`src/rtl/etc_pkg.sv`:
```
// Shared types and constants for the ETC2 decode path.
package etc_pkg;

  typedef enum logic [2:0] {
    StIdle,
    StIssue,
    StWait,
    StStep,
    StFin
  } etc_state_e;

  localparam int unsigned ETC_BLK_BYTES      = 8;
  localparam int unsigned ETC_BLK_DIM        = 4;
  localparam int unsigned ETC_TEXELS_PER_BLK = 16;

endpackage

```
`src/rtl/etc_blk_cnt.sv`:
```
// Raster-order 2-D block counter with running compressed-memory and framebuffer
// address accumulators; addresses wrap modulo 2^ADDR_W.
module etc_blk_cnt
  import etc_pkg::*;
#(
  parameter int unsigned       IMG_W_BLK = 8,
  parameter int unsigned       IMG_H_BLK = 8,
  parameter int unsigned       ADDR_W    = 32,
  parameter logic [ADDR_W-1:0] BASE_ADDR = '0,
  parameter int unsigned       BX_W      = (IMG_W_BLK > 1) ? $clog2(IMG_W_BLK) : 1,
  parameter int unsigned       BY_W      = (IMG_H_BLK > 1) ? $clog2(IMG_H_BLK) : 1
) (
  input  logic              clk,
  input  logic              rst_n,
  input  logic              clr,
  input  logic              step,
  output logic [BX_W-1:0]   bx,
  output logic [BY_W-1:0]   by,
  output logic              last,
  output logic [ADDR_W-1:0] blk_addr,
  output logic [ADDR_W-1:0] fb_addr
);

  // One block row spans 4 texel rows of IMG_W_BLK*4 texels each.
  localparam logic [ADDR_W-1:0] ROW_STRIDE = ADDR_W'(IMG_W_BLK * ETC_TEXELS_PER_BLK);
  localparam logic [ADDR_W-1:0] COL_STRIDE = ADDR_W'(ETC_BLK_DIM);
  localparam logic [ADDR_W-1:0] BLK_STRIDE = ADDR_W'(ETC_BLK_BYTES);

  logic [ADDR_W-1:0] row_q;
  logic              wrap;

  assign wrap = (bx == BX_W'(IMG_W_BLK - 1));
  assign last = wrap && (by == BY_W'(IMG_H_BLK - 1));

  always_ff @(posedge clk or negedge rst_n) begin
    if (!rst_n) begin
      bx       <= '0;
      by       <= '0;
      row_q    <= '0;
      blk_addr <= BASE_ADDR;
      fb_addr  <= '0;
    end else if (clr) begin
      bx       <= '0;
      by       <= '0;
      row_q    <= '0;
      blk_addr <= BASE_ADDR;
      fb_addr  <= '0;
    end else if (step) begin
      blk_addr <= blk_addr + BLK_STRIDE;
      if (wrap) begin
        bx      <= '0;
        by      <= by + 1'b1;
        row_q   <= row_q + ROW_STRIDE;
        fb_addr <= row_q + ROW_STRIDE;
      end else begin
        bx      <= bx + 1'b1;
        fb_addr <= fb_addr + COL_STRIDE;
      end
    end
  end

endmodule

```
`src/rtl/etc_block_sched.sv`:
```
// ETC2 block scheduler: walks 4x4 blocks in raster order, one request per block.
// Optional watchdog enabled by defining ETC_SCHED_TIMEOUT_EN.
module etc_block_sched
  import etc_pkg::*;
#(
  parameter int unsigned       IMG_W_BLK = 8,
  parameter int unsigned       IMG_H_BLK = 8,
  parameter int unsigned       ADDR_W    = 32,
  parameter logic [ADDR_W-1:0] BASE_ADDR = '0,
  parameter int unsigned       TIMEOUT   = 1023
) (
  input  logic              sclk,
  input  logic              srst,
  input  logic              image_start,
  output logic              blk_req,
  input  logic              blk_ack,
  output logic [ADDR_W-1:0] blk_addr,
  output logic [ADDR_W-1:0] fb_addr,
  input  logic              blk_done,
  output logic              busy,
  output logic              decode_finished,
  output logic              err
);

  localparam int unsigned BX_W = (IMG_W_BLK > 1) ? $clog2(IMG_W_BLK) : 1;
  localparam int unsigned BY_W = (IMG_H_BLK > 1) ? $clog2(IMG_H_BLK) : 1;

  etc_state_e      state_q, state_d;
  logic            cnt_clr, cnt_step, cnt_last;
  logic [BX_W-1:0] bx;
  logic [BY_W-1:0] by;
  logic            wdog_expired;
  logic            unused_cnt;

  assign unused_cnt = ^{bx, by};

  etc_blk_cnt #(
    .IMG_W_BLK (IMG_W_BLK),
    .IMG_H_BLK (IMG_H_BLK),
    .ADDR_W    (ADDR_W),
    .BASE_ADDR (BASE_ADDR),
    .BX_W      (BX_W),
    .BY_W      (BY_W)
  ) u_cnt (
    .clk      (sclk),
    .rst_n    (srst),
    .clr      (cnt_clr),
    .step     (cnt_step),
    .bx       (bx),
    .by       (by),
    .last     (cnt_last),
    .blk_addr (blk_addr),
    .fb_addr  (fb_addr)
  );

  always_ff @(posedge sclk or negedge srst) begin
    if (!srst) state_q <= StIdle;
    else       state_q <= state_d;
  end

  always_comb begin
    state_d  = state_q;
    cnt_clr  = 1'b0;
    cnt_step = 1'b0;
    unique case (state_q)
      StIdle, StFin: begin
        if (image_start) begin
          state_d = StIssue;
          cnt_clr = 1'b1;
        end
      end
      StIssue: if (blk_ack) state_d = StWait;
      StWait:  if (blk_done || wdog_expired) state_d = StStep;
      StStep: begin
        if (cnt_last) begin
          state_d = StFin;
        end else begin
          state_d  = StIssue;
          cnt_step = 1'b1;
        end
      end
      default: state_d = StIdle;
    endcase
  end

  assign blk_req         = (state_q == StIssue);
  assign busy            = (state_q == StIssue) || (state_q == StWait) || (state_q == StStep);
  assign decode_finished = (state_q == StFin);

`ifdef ETC_SCHED_TIMEOUT_EN
  localparam int unsigned TO_W = (TIMEOUT > 1) ? $clog2(TIMEOUT) : 1;

  logic [TO_W-1:0] wdog_q;
  logic            err_q;

  // A late blk_done in the expiry cycle still wins; only a true miss flags err.
  assign wdog_expired = (state_q == StWait) && (wdog_q == TO_W'(TIMEOUT - 1));
  assign err          = err_q;

  always_ff @(posedge sclk or negedge srst) begin
    if (!srst) begin
      wdog_q <= '0;
      err_q  <= 1'b0;
    end else begin
      if (state_q == StIssue && blk_ack) wdog_q <= '0;
      else if (state_q == StWait)        wdog_q <= wdog_q + 1'b1;
      if (wdog_expired && !blk_done) err_q <= 1'b1;
    end
  end
`else
  localparam int unsigned unused_timeout = TIMEOUT;

  assign wdog_expired = 1'b0;
  assign err          = 1'b0;
`endif

endmodule

```
`config.mk`:
```
export PLATFORM = ihp-sg13g2
export DESIGN_NAME = etc_block_sched
export DESIGN_NICKNAME = d
export VERILOG_FILES = /design/src/rtl/etc_pkg.sv /design/src/rtl/etc_blk_cnt.sv /design/src/rtl/etc_block_sched.sv
export SDC_FILE = /design/constraint.sdc
export NUM_CORES = 1
export LEC_CHECK = 0
export ABC_AREA = 1
export BUFFER_PORTS_ARGS = -buffer_cell sg13g2_buf_2
export CORE_ASPECT_RATIO = 0.9
export CORE_MARGIN = 20
export CORE_UTILIZATION = 48
export DETAILED_ROUTE_END_ITERATION = 8
export PLACE_DENSITY = 0.7
export SLEW_MARGIN = 25
export SYNTH_ARGS = -nofsm -noshare
export SYNTH_HDL_FRONTEND = slang
export SYNTH_SLANG_ARGS = --single-unit
```
`constraint.sdc`:
```
create_clock -name sclk -period 5.1 [get_ports sclk]
set_clock_uncertainty 0.2 [all_clocks]
set_input_delay 0.51 -clock sclk [delete_from_list [all_inputs] [get_ports sclk]]
set_output_delay 0.51 -clock sclk [all_outputs]
set_load 0.1 [all_outputs]
```
-- Word-level counts from Yosys, hierarchy flattened
Index checks and enable logic that the tools add are counted.
- input port bits: 5
- logic and storage cells: 52
- register bits: 105
- output and inout bits: 68
- add/subtract/negate cells: 5
- reductions and logical operators: 9
- mux-type cells: 23
- equal/unequal tests: 9
- operators by type and width (cell ; count):
    $mux W32 ; 8
    $add A32 B3 Y32 const B ; 1
    $add A32 B4 Y32 const B ; 1
    $add A32 B8 Y32 const B ; 1
    $mux W3 ; 10
    $pmux W3 S4 ; 1
    $eq A3 B3 Y1 const B ; 3
    $add A3 B1 Y3 const B ; 2
    $eq A3 B2 Y1 const B ; 2
    $mux W1 ; 4
    $ne A2 B2 Y1 const B ; 2
    $reduce_bool A2 Y1 ; 2
    $eq A3 B1 Y1 const B ; 1
    $logic_not A3 Y1 ; 1
    $reduce_and A3 Y1 ; 1
    $logic_or A1 B1 Y1 ; 2
    $ne A2 B1 Y1 const B ; 1
    $reduce_and A2 Y1 ; 1
    $reduce_or A2 Y1 ; 1
    $logic_and A1 B1 Y1 ; 1

-- Logic depth before layout (Yosys ltp)
Gate-level depths: netlist of the first run.
- word-level depth: 6
- mapped depth: 18
- mapped depth without buffers: 18

-- Modules after synthesis
Synthesis of the first run repeated with hierarchy kept, for this count alone.
- cell total of the unflattened synthesis: 622
- area, all modules: 8879.5 µm²
- modules (own cells, without submodules) (module ; cells an instance ; seq. area each (µm²) ; instances ; area an instance (µm²)):
    etc_blk_cnt ; 588 ; 4409.0 ; 1 ; 8487.6
    etc_block_sched ; 34 ; 147.0 ; 1 ; 391.9

-- Worst setup path after synthesis of the first run
No wires, ideal clock.
- kind: flip-flop to flip-flop
- from: reg u_cnt.fb_addr[3]
- to: reg u_cnt.fb_addr[27]
- period minus slack after synthesis: 2.531 ns
- slack: 2.569 ns
- data arrival time: 2.208 ns
- required time: 4.778 ns
- buffers on the path: 0
- cell stages (with the launch flop): 13
- path through: dfrbpq_1 -> nand3_1 -> nor3_2 -> nand4_1 -> nor3_2 -> nand4_1 -> nor3_2 -> nand4_1 -> nor3_2 -> nand2_2 -> xnor2_1 -> o21ai_1 -> nand2_1
- word-level cells in the longest chain between the ends: 4
- ends and longest elaborated chain (element ; line ; RTL):
    start: declaration ; etc_blk_cnt.sv:21 ; output logic [ADDR_W-1:0] fb_addr
    start signal: assignment ; etc_blk_cnt.sv:54 ; fb_addr <= row_q + ROW_STRIDE;
    start signal: assignment ; etc_blk_cnt.sv:57 ; fb_addr <= fb_addr + COL_STRIDE;
    $add A32 B3 Y32 ; etc_blk_cnt.sv:57 ;
    $mux W32 ; etc_blk_cnt.sv:50 ; if (wrap) begin
    $mux W32 ; etc_blk_cnt.sv:48 ; end else if (step) begin
    $mux W32 ; etc_blk_cnt.sv:42 ; end else if (clr) begin
No other way between the ends. The select of a mux whose other input is x is not followed.
A chain may end at the register's enable or synchronous reset.

-- Final worst setup path of the first run
- from: reg state_q[0]
- to: reg u_cnt.blk_addr[31]
- word-level cells in the longest chain between the ends: 4
- elaborated cells between the ends (all ways): 8
- those cells by class: eq/ne: 2; mux: 3; reduce/logical: 3
- ends and longest elaborated chain (element ; line ; RTL):
    start: declaration ; etc_block_sched.sv:28 ; etc_state_e state_q, state_d;
    start signal: assignment ; etc_block_sched.sv:57 ; if (!srst) state_q <= StIdle;
    start signal: assignment ; etc_block_sched.sv:58 ; else state_q <= state_d;
    $eq A3 B3 Y1 or $logic_not A3 Y1 (tied branches) ; etc_block_sched.sv:65 ; unique case (state_q)
    $reduce_or A2 Y1 ; etc_block_sched.sv:65 ;
    $mux W1 ; etc_block_sched.sv:65 ;
    $mux W32 or $reduce_bool A2 Y1 (tied branches) ; - ;
    end signal: assignment ; etc_blk_cnt.sv:49 ; blk_addr <= blk_addr + BLK_STRIDE;
    end: declaration ; etc_blk_cnt.sv:20 ; output logic [ADDR_W-1:0] blk_addr,
Parallel ways exist; a longest one is shown, timed or not.

==> flow_metrics.py, run 1 <==
metrics = {
    "outcome": {
        "status": "finished with violations",
        "violations": "max-fanout violations",
    },
    "critical_path": {
        "critPathMaxFanout": 7,
        "crit_type": "reg -> reg",
        "reg2reg_slack_ps": 2560,
        "worstSetupEndpointType": "flop",
        "worstPathArrival_ps": 2520,
        "critPathLaunchType": "flop",
        "worstPathRequired_ps": 5080,
    },
    "synthesis": {
        "synth_largest_area_cell": "dfrbpq_1",
        "yosysUniqueCellTypes": 27,
        "netlist_instances": 622,
        "synth-seq-area-share_pct": 51.3,
        "avgSynthCellArea_um2": 14.3,
        "ys_ff_latch": 93,
        "yosysWarnings": 1,
        "yosys-top-cells-area": "dfrbpq_1, nand2_1, nor2_1",
        "syn_area_um2": 8870,
        "yosys.area.top_type_share_pct": 51.3,
    },
    "placement": {
        "io_buffers": 66,
        "placedCellCount": 705,
        "gp_congestion": 0.533,
        "hpwlAfterDp_mm": 13.5,
    },
    "timing": {
        "fin_setup_tns_ps": 0,
        "tightest_slew_ps": 423,
        "hold_violations": 0,
        "relSlewSlack_pct": 83.1,
        "fin_crit_sh_pct": 49.8,
        "setup_viol": 0,
        "rsz0062_at_grt": "false",
        "fmax_ghz": 0.394,
        "final_max_slew_viol_count": 0,
        "drv_fanout": 1,
        "period_minus_slack_ps": 2540,
    },
    "flow_run": {
        "cap_violations": 0,
    },
    "cells_and_area": {
        "drive_gt1_share_pct": 12.8,
        "final_cell_mix": "dfrbpq_1, inv_1, nand2_1",
        "area_growth_pct": 16.7,
        "diodes": 0,
        "layout_commonest_cell": "dfrbpq_1",
        "fin_cells": 725,
        "final_nets": 729,
    },
    "clock_tree": {
        "cts_tree": "built",
        "clkTransAtPathRegs_ps": 30,
        "postCtsSetupBuffers": 0,
        "htree_levels": 4,
        "cts_sinks": 93,
        "cts_buffers": 17,
        "clock-root-buffer": "buf_8",
        "cts.hold.buffers_added": 0,
        "clockBufferDepth": 2,
        "cts.repair.resized": 0,
        "insertion_delay_ps": 300,
    },
    "grt": {
        "grt_use_total_pct": 7.74,
        "grt_max_degree": 17,
        "grt-ovfl-total": 0,
        "antenna_found_initial": 0,
        "grt_pass1_vias": 4440,
        "grt_pass1_wl_mm": 28.0,
    },
    "drt": {
        "avgViaCountPerCell": 6.12,
        "drt-initial-drc-count": 207,
        "drc": 0,
        "ant_nets": 0,
        "wl_per_cell_um": 24.0,
        "drt_wl_total_mm": 17.4,
        "dr.pass1.iters": 4,
        "vias": 4436,
    },
    "floorplanning": {
        "fp.coreArea_um2": 17800,
        "rows": 33,
        "dieWidth_um": 183,
        "ios": 73,
        "num_tap_cells": 0,
        "die_area_um2": 31000,
        "start_util_pct": 49.7,
        "die_y_um": 169,
    },
    "pwr": {
        "power.density_nw_per_um2": 265,
        "p_leak_nw": 528,
        "p_total_mw": 2.75,
        "ir_drop_v": 0.00394,
    },
    "min_path": {
        "hp-class": "reg -> reg",
    },
}
## worst paths after layout
path,from,endpoint,cells past startpoint
min reg2reg,u_cnt.by[2]$_DFFE_PN0P_,u_cnt.by[2]$_DFFE_PN0P_,2
max,state_q[0]$_DFFE_PN0P_,u_cnt.blk_addr[31]$_DFFE_PN0P_,17
min,u_cnt.by[2]$_DFFE_PN0P_,u_cnt.by[2]$_DFFE_PN0P_,2
max reg2reg,state_q[0]$_DFFE_PN0P_,u_cnt.blk_addr[31]$_DFFE_PN0P_,17
min in group asynchronous,srst,u_cnt.blk_addr[21]$_DFFE_PN0P_,1
max in group asynchronous,srst,u_cnt.row_q[9]$_DFFE_PN0P_,5
## metal layers
layer | track usage, % | share of wire, % | wire [µm] | vias up
Metal2 | 18.7 | 51 | 8850 | 2040
Metal5 | 0 | 0.063 | 11 | -
Metal4 | 0.190 | 2.7 | 468 | 3
Metal1 | - | - | - | 2305
Metal3 | 12.8 | 46 | 8090 | 88
## area by class of cell
class	count	area (µm²)
clock buffers	17	749
clock inverters	3	16.3
fillers	958	7490
inverters	88	479
multi-input cells	417	3660
flip-flops and latches	93	4560
tie cells	6	43.5
repair buffers	101	853
## cell families after synthesis
logic type	share of synthesized area, %
flip-flops	51.3
other	0.0818
buffers and inverters	7.36
AND/OR/NAND/NOR	30.1
AO/OA/AOI/OAI	10.1
XOR/XNOR	0.981
## power by group
group	switching, mW	internal, mW	total (mW)
clock	0.218	0.471	0.689
combinational	0.566	0.172	0.738
sequential	0.0939	1.23	1.32
## Yosys cell counts
master and instances:
dfrbpq_1 93, inv_1 88, nand2_1 85, nor2_1 81, o21ai_1 49, nor3_1 45, a21oi_1 40, nand3_1 36
buf_1 22, nand4_1 21, nand2b_1 13, nor2b_1 9, and2_1 8, nor3_2 7, xnor2_1 6, a221oi_1 3
nand3b_1 3, a21o_1 2, a22oi_1 2, nand2_2 2, and3_1 1, buf_4 1, nor2_2 1, nor4_1 1
or2_1 1, or4_1 1, tielo 1
## sequential cells by signal (all words and copies together) (netlist names)
register	flops
state_q	3
u_cnt.fb_addr	30
u_cnt.by	3
u_cnt.bx	3
u_cnt.blk_addr	29
u_cnt.row_q	25
## worst max-delay path: stages (launching register included)
cell	delay, ps
dfrbpq_1	230
inv_1	60
nor3_1	210
nand2_1	250
nor2_1	200
nand3_1	200
or4_1	250
nor2b_1	120
and2_1	140
nand2_1	50
inv_1	50
nand2_1	60
inv_1	60
nand2_1	50
inv_1	60
nand2_1	90
o21ai_1	100
a21oi_1	40
## per-stage QoR
step | worst slack, ps | area (µm²) | hold WS [ps] | utilization, %
after floorplan | 2570 | 8910 | 74.8 | -
after global placement | 2600 | 9590 | 82.7 | 53.7
after detailed placement | 2550 | 9590 | 86.2 | 53.7
after CTS | 2540 | 10400 | 94.9 | 58.0
after global routing | 2290 | 10400 | 111 | 58.0
final | 2560 | 10400 | 94.8 | 58.0
Power figures use the tool's default switching activity.
==> run 2, diff against run 1 <==
==> constraint.sdc (replaced) <==
create_clock -name sclk -period 2.4 [get_ports sclk]
set_clock_uncertainty 0.2 [all_clocks]
set_input_delay 0.24 -clock sclk [delete_from_list [all_inputs] [get_ports sclk]]
set_output_delay 0.24 -clock sclk [all_outputs]
set_load 0.1 [all_outputs]
==> run 2 against run 1 <==
Net effect: the flow still finishes with violations (max-fanout violations); highest routed layer unchanged; critical endpoint is now u_cnt.fb_addr[29]$_DFFE_PN0P_; via count grew 5.8%; total power grew 120%; count of clock-buffer cells in the layout grew 12; worst hold slack lost 66 ps; flip-flop and latch count is the same; routed wire length grew 7.7%; sequential share of layout area shrank 1.8 points; critical path depth shrank 1; combinational power grew 120%; design area grew 4.7%.
==> flow_metrics.py, run 2 (synthesized netlist as in run 1, its figures left out) <==
metrics = {
    "pwr": {
        "p_leak_nw": 499,
        "seq_power_share_pct": 47.1,
        "p_total_mw": 5.98,
        "power.density_nw_per_um2": 552,
        "p_int_mw": 4.07,
        "clockPowerShare_pct": 26.0,
        "ir_drop_v": 0.00502,
        "switchingPower_mw": 1.92,
        "power_frac_comb_pct": 26.8,
        "swShare_pct": 32.1,
    },
    "drt": {
        "dr.pass1.iters": 5,
        "drc": 0,
        "drt_wl_total_mm": 18.8,
        "drt-initial-drc-count": 247,
        "avgViaCountPerCell": 6.03,
        "ant_nets": 0,
        "vias": 4695,
        "wl_per_cell_um": 24.1,
    },
    "floorplanning": {
        "dieWidth_um": 183,
        "ios": 73,
        "die_area_um2": 31000,
        "rows": 33,
        "die_y_um": 169,
        "num_tap_cells": 0,
        "start_util_pct": 49.7,
        "fp.coreArea_um2": 17800,
    },
    "clock_tree": {
        "htree_levels": 4,
        "cts_sinks": 93,
        "cts_tree": "built",
        "clock-root-buffer": "buf_8",
        "clkTransAtPathRegs_ps": 30,
        "cts_buffers": 17,
        "insertion_delay_ps": 300,
        "clockBufferDepth": 2,
    },
    "outcome": {
        "violations": "max-fanout violations",
        "status": "finished with violations",
    },
    "timing": {
        "hold_violations": 0,
        "drv_fanout": 1,
        "setup_viol": 0,
        "relSlewSlack_pct": 86.9,
        "final_max_slew_viol_count": 0,
        "tightest_slew_ps": 329,
        "period_minus_slack_ps": 2270,
        "fin_crit_sh_pct": 94.4,
        "fmax_ghz": 0.441,
    },
    "critical_path": {
        "cpMaxStageDelayCell": "nand4_1",
        "critPathBufInv": 2,
        "cp_top_family": "simple AND/OR/NAND/NOR gates",
        "rr_worst_depth": 16,
        "crit_top_cell": "nand2_1",
        "critPathMaxFanout": 4,
        "path_cells": "nand3_1 > buf_1 > nor2_1 > nand4_1 > nor3_1 > nand4_1 > buf_2 > nor3_2 > nand4_1 > nor3_2 > nand4_1 > nand2_1 > nand2_1 > nand2_1 > nand2_1 > nand2_1",
        "worstPathRequired_ps": 2380,
        "crit_type": "reg -> reg",
        "max_stage_delay_ps": 210,
        "worstPathArrival_ps": 2240,
        "worstSetupEndpointType": "flop",
        "cp.depth": 16,
        "critPathLaunchType": "flop",
    },
    "cells_and_area": {
        "reg_top3": "u_cnt.fb_addr (30), u_cnt.blk_addr (29), u_cnt.row_q (25)",
        "drive_gt1_share_pct": 15.0,
        "layout_commonest_cell": "inv_1",
        "final_cell_mix": "inv_1, nand2_1, buf_1",
        "largest_reg_flops": 30,
        "area_growth_pct": 22.2,
        "final_nets": 770,
        "regMostFlops": "u_cnt.fb_addr",
        "diodes": 0,
        "final_area_um2": 10800,
    },
    "grt": {
        "grt_pass1_vias": 4639,
        "antenna_found_initial": 0,
        "grt_max_degree": 17,
        "grt_pass1_wl_mm": 29.5,
        "grt_use_total_pct": 8.18,
        "grt-ovfl-total": 0,
    },
    "placement": {
        "io_buffers": 66,
        "place_area_um2": 9710,
        "hpwlAfterDp_mm": 14.1,
        "gp_congestion": 0.521,
    },
    "min_path": {
        "hp-class": "in -> reg",
        "min_path_cells": 3,
    },
    "flow_run": {
        "cap_violations": 0,
    },
}
[run 2: changes by cell type in the layout (fill, tap and decap cells not counted), sizes merged]
cell         previous run  this run
buf                   118       169
dlygate4sd3             0         2
[run 2: path summary, 6_finish.rpt]
kind	startpoint	endpoint	slack [ps]
hold / removal	image_start	state_q[1]$_DFFE_PN0P_	30
min in group asynchronous	srst	u_cnt.blk_addr[21]$_DFFE_PN0P_	330
max in group asynchronous	srst	u_cnt.row_q[18]$_DFFE_PN0P_	1110
hold reg to reg	u_cnt.blk_addr[6]$_DFFE_PN0P_	u_cnt.blk_addr[6]$_DFFE_PN0P_	90
setup / recovery	u_cnt.fb_addr[2]$_DFFE_PN0P_	u_cnt.fb_addr[29]$_DFFE_PN0P_	130
setup reg to reg	u_cnt.fb_addr[2]$_DFFE_PN0P_	u_cnt.fb_addr[29]$_DFFE_PN0P_	130
[run 2: timing repair]
item	CTS	global route
setup buffers	0	25
endpoints found under the hold margin	5	0
hold buffers	2	0
setup endpoints to repair	0	14
resized for setup	0	11
[run 2: final cells by class]
| class | count | area [µm²] |
|---|---|---|
| Fill cell | 949 | 7000 |
| Timing Repair Buffer | 142 | 1190 |
| Sequential cell | 93 | 4580 |
| Clock buffer | 29 | 836 |
| Inverter | 88 | 479 |
| Multi-Input combinational cell | 417 | 3700 |
| Tie cell | 6 | 43.5 |
| Clock inverter | 3 | 16.3 |
[run 2: worst register-to-register path, delay by kind of cell (launching register included)]
family                 cells  stage delay [ps]
DFF                        1              190
and+or+nand+nor           14             1520
buffers and inverters      2              230
[run 2: layer usage]
metal | vias up | routed length, µm | GRT usage, %
Metal5 | - | 19 | 0
Metal4 | 2 | 762 | 0.0292
Metal3 | 122 | 8610 | 13.3
Metal2 | 2166 | 9370 | 20.2
Metal1 | 2405 | - | -
[run 2: through the flow]
stage	hold slack [ps]	utilization, %	setup WS [ps]	cells	setup TNS, ps
detailed placement	86.2	54.4	92.7	719	0
finish	28.6	60.8	135	778	0
global route	27.1	60.8	-74.1	778	-326
floorplan	74.8	-	24.4	627	0
CTS	17.6	59.4	64.6	753	0
global placement	76.8	54.4	210	719	0
[run 2: power groups by stage]
| stage | sequential, mW | clock, mW | combinational (mW) |
|---|---|---|---|
| detailed placement | 2.84 | 0 | 1.57 |
| floorplan | 3.28 | 0 | 0.693 |
| finish | 2.82 | 1.56 | 1.61 |
| CTS | 2.82 | 1.58 | 1.58 |
| global route | 2.85 | 1.64 | 1.74 |
| global placement | 2.82 | 0 | 1.55 |
==> run 3, diff against run 2 <==
--- a/config.mk
+++ b/config.mk
@@ -15,4 +15,5 @@
 export SLEW_MARGIN = 25
 export SYNTH_ARGS = -nofsm -noshare
 export SYNTH_HDL_FRONTEND = slang
+export SYNTH_HIERARCHICAL = 1
 export SYNTH_SLANG_ARGS = --single-unit
==> run 3 against run 2 <==
Net effect: the run ends with max-fanout violations, negative setup slack unresolved; global-route usage up 0.46 points; critical path depth up 10; synthesized cell count unchanged; sequential power up 6%; clock power about the same; setup slack worse by 190 ps; routed wire length up 6.3%; largest cell class unchanged; highest routed layer is now Metal4.
==> flow_metrics.py, run 3 <==
metrics = {
    "synthesis": {
        "yosys.area.top_type_share_pct": 51.3,
        "synth_largest_area_cell": "dfrbpq_1",
        "yosys-top-cells-area": "dfrbpq_1, nand2_1, nor2_1",
        "syn_area_um2": 8880,
        "yosysMostFrequentCell": "inv_1",
        "avgSynthCellArea_um2": 14.3,
        "yosysWarnings": 4,
        "synth_commonest_cells": "inv_1, dfrbpq_1, nand2_1, nor2_1, nand3_1",
        "synth_flop_cell": "dfrbpq_1",
        "yosysUniqueCellTypes": 28,
        "synth-seq-area-share_pct": 51.3,
        "ys_ff_latch": 93,
        "netlist_instances": 622,
    },
    "grt": {
        "grt_pass1_vias": 4902,
        "grt_use_total_pct": 8.64,
        "grt-ovfl-total": 0,
        "grt_pass1_wl_mm": 31.3,
        "grt_max_degree": 17,
        "antenna_found_initial": 0,
    },
    "pwr": {
        "power.density_nw_per_um2": 572,
        "p_leak_nw": 466,
        "p_total_mw": 6.69,
        "ir_drop_v": 0.00691,
    },
    "critical_path": {
        "critPathLaunchType": "flop",
        "crit_type": "reg -> reg",
        "critPathMaxFanout": 4,
        "rr_startpoint": "u_cnt/row_q[10]$_DFFE_PN0P_",
        "worstPathArrival_ps": 2410,
        "cp-startpoint": "u_cnt/row_q[10]$_DFFE_PN0P_",
        "worstPathRequired_ps": 2350,
        "worstSetupEndpointType": "flop",
    },
    "drt": {
        "drt_wl_total_mm": 19.9,
        "drt-initial-drc-count": 242,
        "ant_nets": 0,
        "avgViaCountPerCell": 5.77,
        "vias": 4989,
        "dr.pass1.iters": 5,
        "wl_per_cell_um": 23.1,
        "drc": 0,
    },
    "timing": {
        "hold_violations": 0,
        "relSlewSlack_pct": 83.7,
        "fin_crit_sh_pct": 102,
        "fmax_ghz": 0.407,
        "layout_setup_ws_ps": -58.3,
        "setup_viol": 3,
        "final_max_slew_viol_count": 0,
        "fin_setup_tns_ps": -118,
        "tightest_slew_ps": 408,
        "period_minus_slack_ps": 2460,
        "rsz0062_at_grt": "true",
        "drv_fanout": 1,
    },
    "cells_and_area": {
        "diodes": 0,
        "drive_gt1_share_pct": 20.1,
        "fill_cells": 851,
        "area_growth_pct": 31.6,
        "final_nets": 857,
        "final_cell_mix": "buf_1, inv_1, dfrbpq_1",
        "fin_cells": 865,
        "layout_commonest_cell": "buf_1",
        "reg_top3": "u_cnt/fb_addr (30), u_cnt/blk_addr (29), u_cnt/row_q (25)",
        "largest_reg_flops": 30,
        "regMostFlops": "u_cnt/fb_addr",
    },
    "placement": {
        "dp_slack_ps": -150,
        "placedCellCount": 742,
        "hpwlAfterDp_mm": 14.0,
        "gp_congestion": 0.511,
        "io_buffers": 66,
    },
    "floorplanning": {
        "start_util_pct": 49.8,
        "dieWidth_um": 183,
        "die_area_um2": 31000,
        "num_tap_cells": 0,
        "die_y_um": 169,
        "ios": 73,
        "fp.coreArea_um2": 17800,
        "rows": 33,
    },
    "clock_tree": {
        "cts_sinks": 93,
        "clkTransAtPathRegs_ps": 30,
        "clockBufferDepth": 2,
        "clock-root-buffer": "buf_8",
        "insertion_delay_ps": 290,
        "cts_buffers": 17,
        "cts_tree": "built",
        "htree_levels": 4,
    },
    "outcome": {
        "violations": "max-fanout violations, negative setup slack",
        "status": "finished with violations",
    },
    "flow_run": {
        "cap_violations": 0,
    },
    "min_path": {
        "min-delay-start": "image_start",
        "hp-class": "in -> reg",
    },
}
-- run 3: final cells by class --
cell class / instances / area, µm² / share of cell area [%]
tie: 6 / 43.5 / 0.373
clock inverter: 3 / 16.3 / 0.140
timing repair buffer: 229 / 1860 / 15.9
multi-input combinational: 408 / 3780 / 32.4
sequential: 93 / 4580 / 39.2
inverter: 97 / 564 / 4.83
clock buffer: 29 / 836 / 7.16
-- run 3: final timing paths --
| check | endpoint | slack (ps) | cells after the start |
|---|---|---|---|
| worst max-delay path | u_cnt/fb_addr[13]$_DFFE_PN0P_ | -60 | 26 |
| worst min-delay path | state_q[1]$_DFFE_PN0P_ | 60 | 5 |
| worst max register to register | u_cnt/fb_addr[13]$_DFFE_PN0P_ | -60 | 26 |
| worst min register to register | u_cnt/bx[2]$_DFFE_PN0P_ | 90 | 2 |
| max in group asynchronous | u_cnt/row_q[24]$_DFFE_PN0P_ | 1380 | 4 |
| min in group asynchronous | u_cnt/fb_addr[2]$_DFFE_PN0P_ | 90 | 2 |
-- run 3: cells by family (layout without fill, tap and decap cells) --
kind of cell / Yosys count / count (layout) / synth area share [%]
flops: 93 / 93 / 51.3
simple gates: 313 / 313 / 30.1
xor+xnor: 7 / 7 / 1.14
compound gates: 88 / 88 / 9.34
other cells: 2 / 6 / 0.163
buf+inv: 119 / 358 / 7.91
-- run 3: power by group --
| part | total (mW) | switching, mW | internal [mW] |
|---|---|---|---|
| Sequential | 2.98 | 0.222 | 2.76 |
| Clock | 1.55 | 0.489 | 1.06 |
| Combinational | 2.16 | 1.63 | 0.526 |
| Total | 6.69 | 2.35 | 4.34 |
-- run 3: routing by layer --
metal / track usage (%) / vias up / wire [µm]
Metal1: - / 2564 / -
Metal2: 21.8 / 2259 / 10400
Metal3: 13.4 / 166 / 8560
Metal4: 0.365 / 0 / 959
Metal5: 0 / - / 0
-- run 3: critical path: stages (launching register included) --
cell	delay [ps]
dfrbpq_1	190
inv_2	40
nor3_2	120
buf_1	90
buf_1	70
buf_1	70
buf_1	70
buf_1	70
buf_1	70
buf_1	70
buf_1	60
buf_1	70
buf_1	70
buf_1	70
buf_1	70
buf_1	60
buf_1	70
buf_1	60
buf_1	60
buf_2	70
buf_8	70
nand3_1	100
nand2b_1	70
nand3_1	110
a21oi_1	120
nand2_1	70
o21ai_1	60
-- run 3: stage by stage --
stage	hold WS, ps	util, %	cell area (µm²)
finish	57.5	65.5	11700
global route	45.5	65.5	11700
CTS	40.0	63.4	11300
detailed placement	80.1	55.5	9910
global placement	81.6	55.5	9910
floorplan	67.0	-	8950
-- run 3: timing repair --
action,4_1_cts,5_1_grt
endpoints found under the hold margin,2,0
pin swaps,11,24
hold buffers,2,0
setup endpoints to repair,9,30
setup buffers,65,44
resized for setup,6,47
cloned,0,0
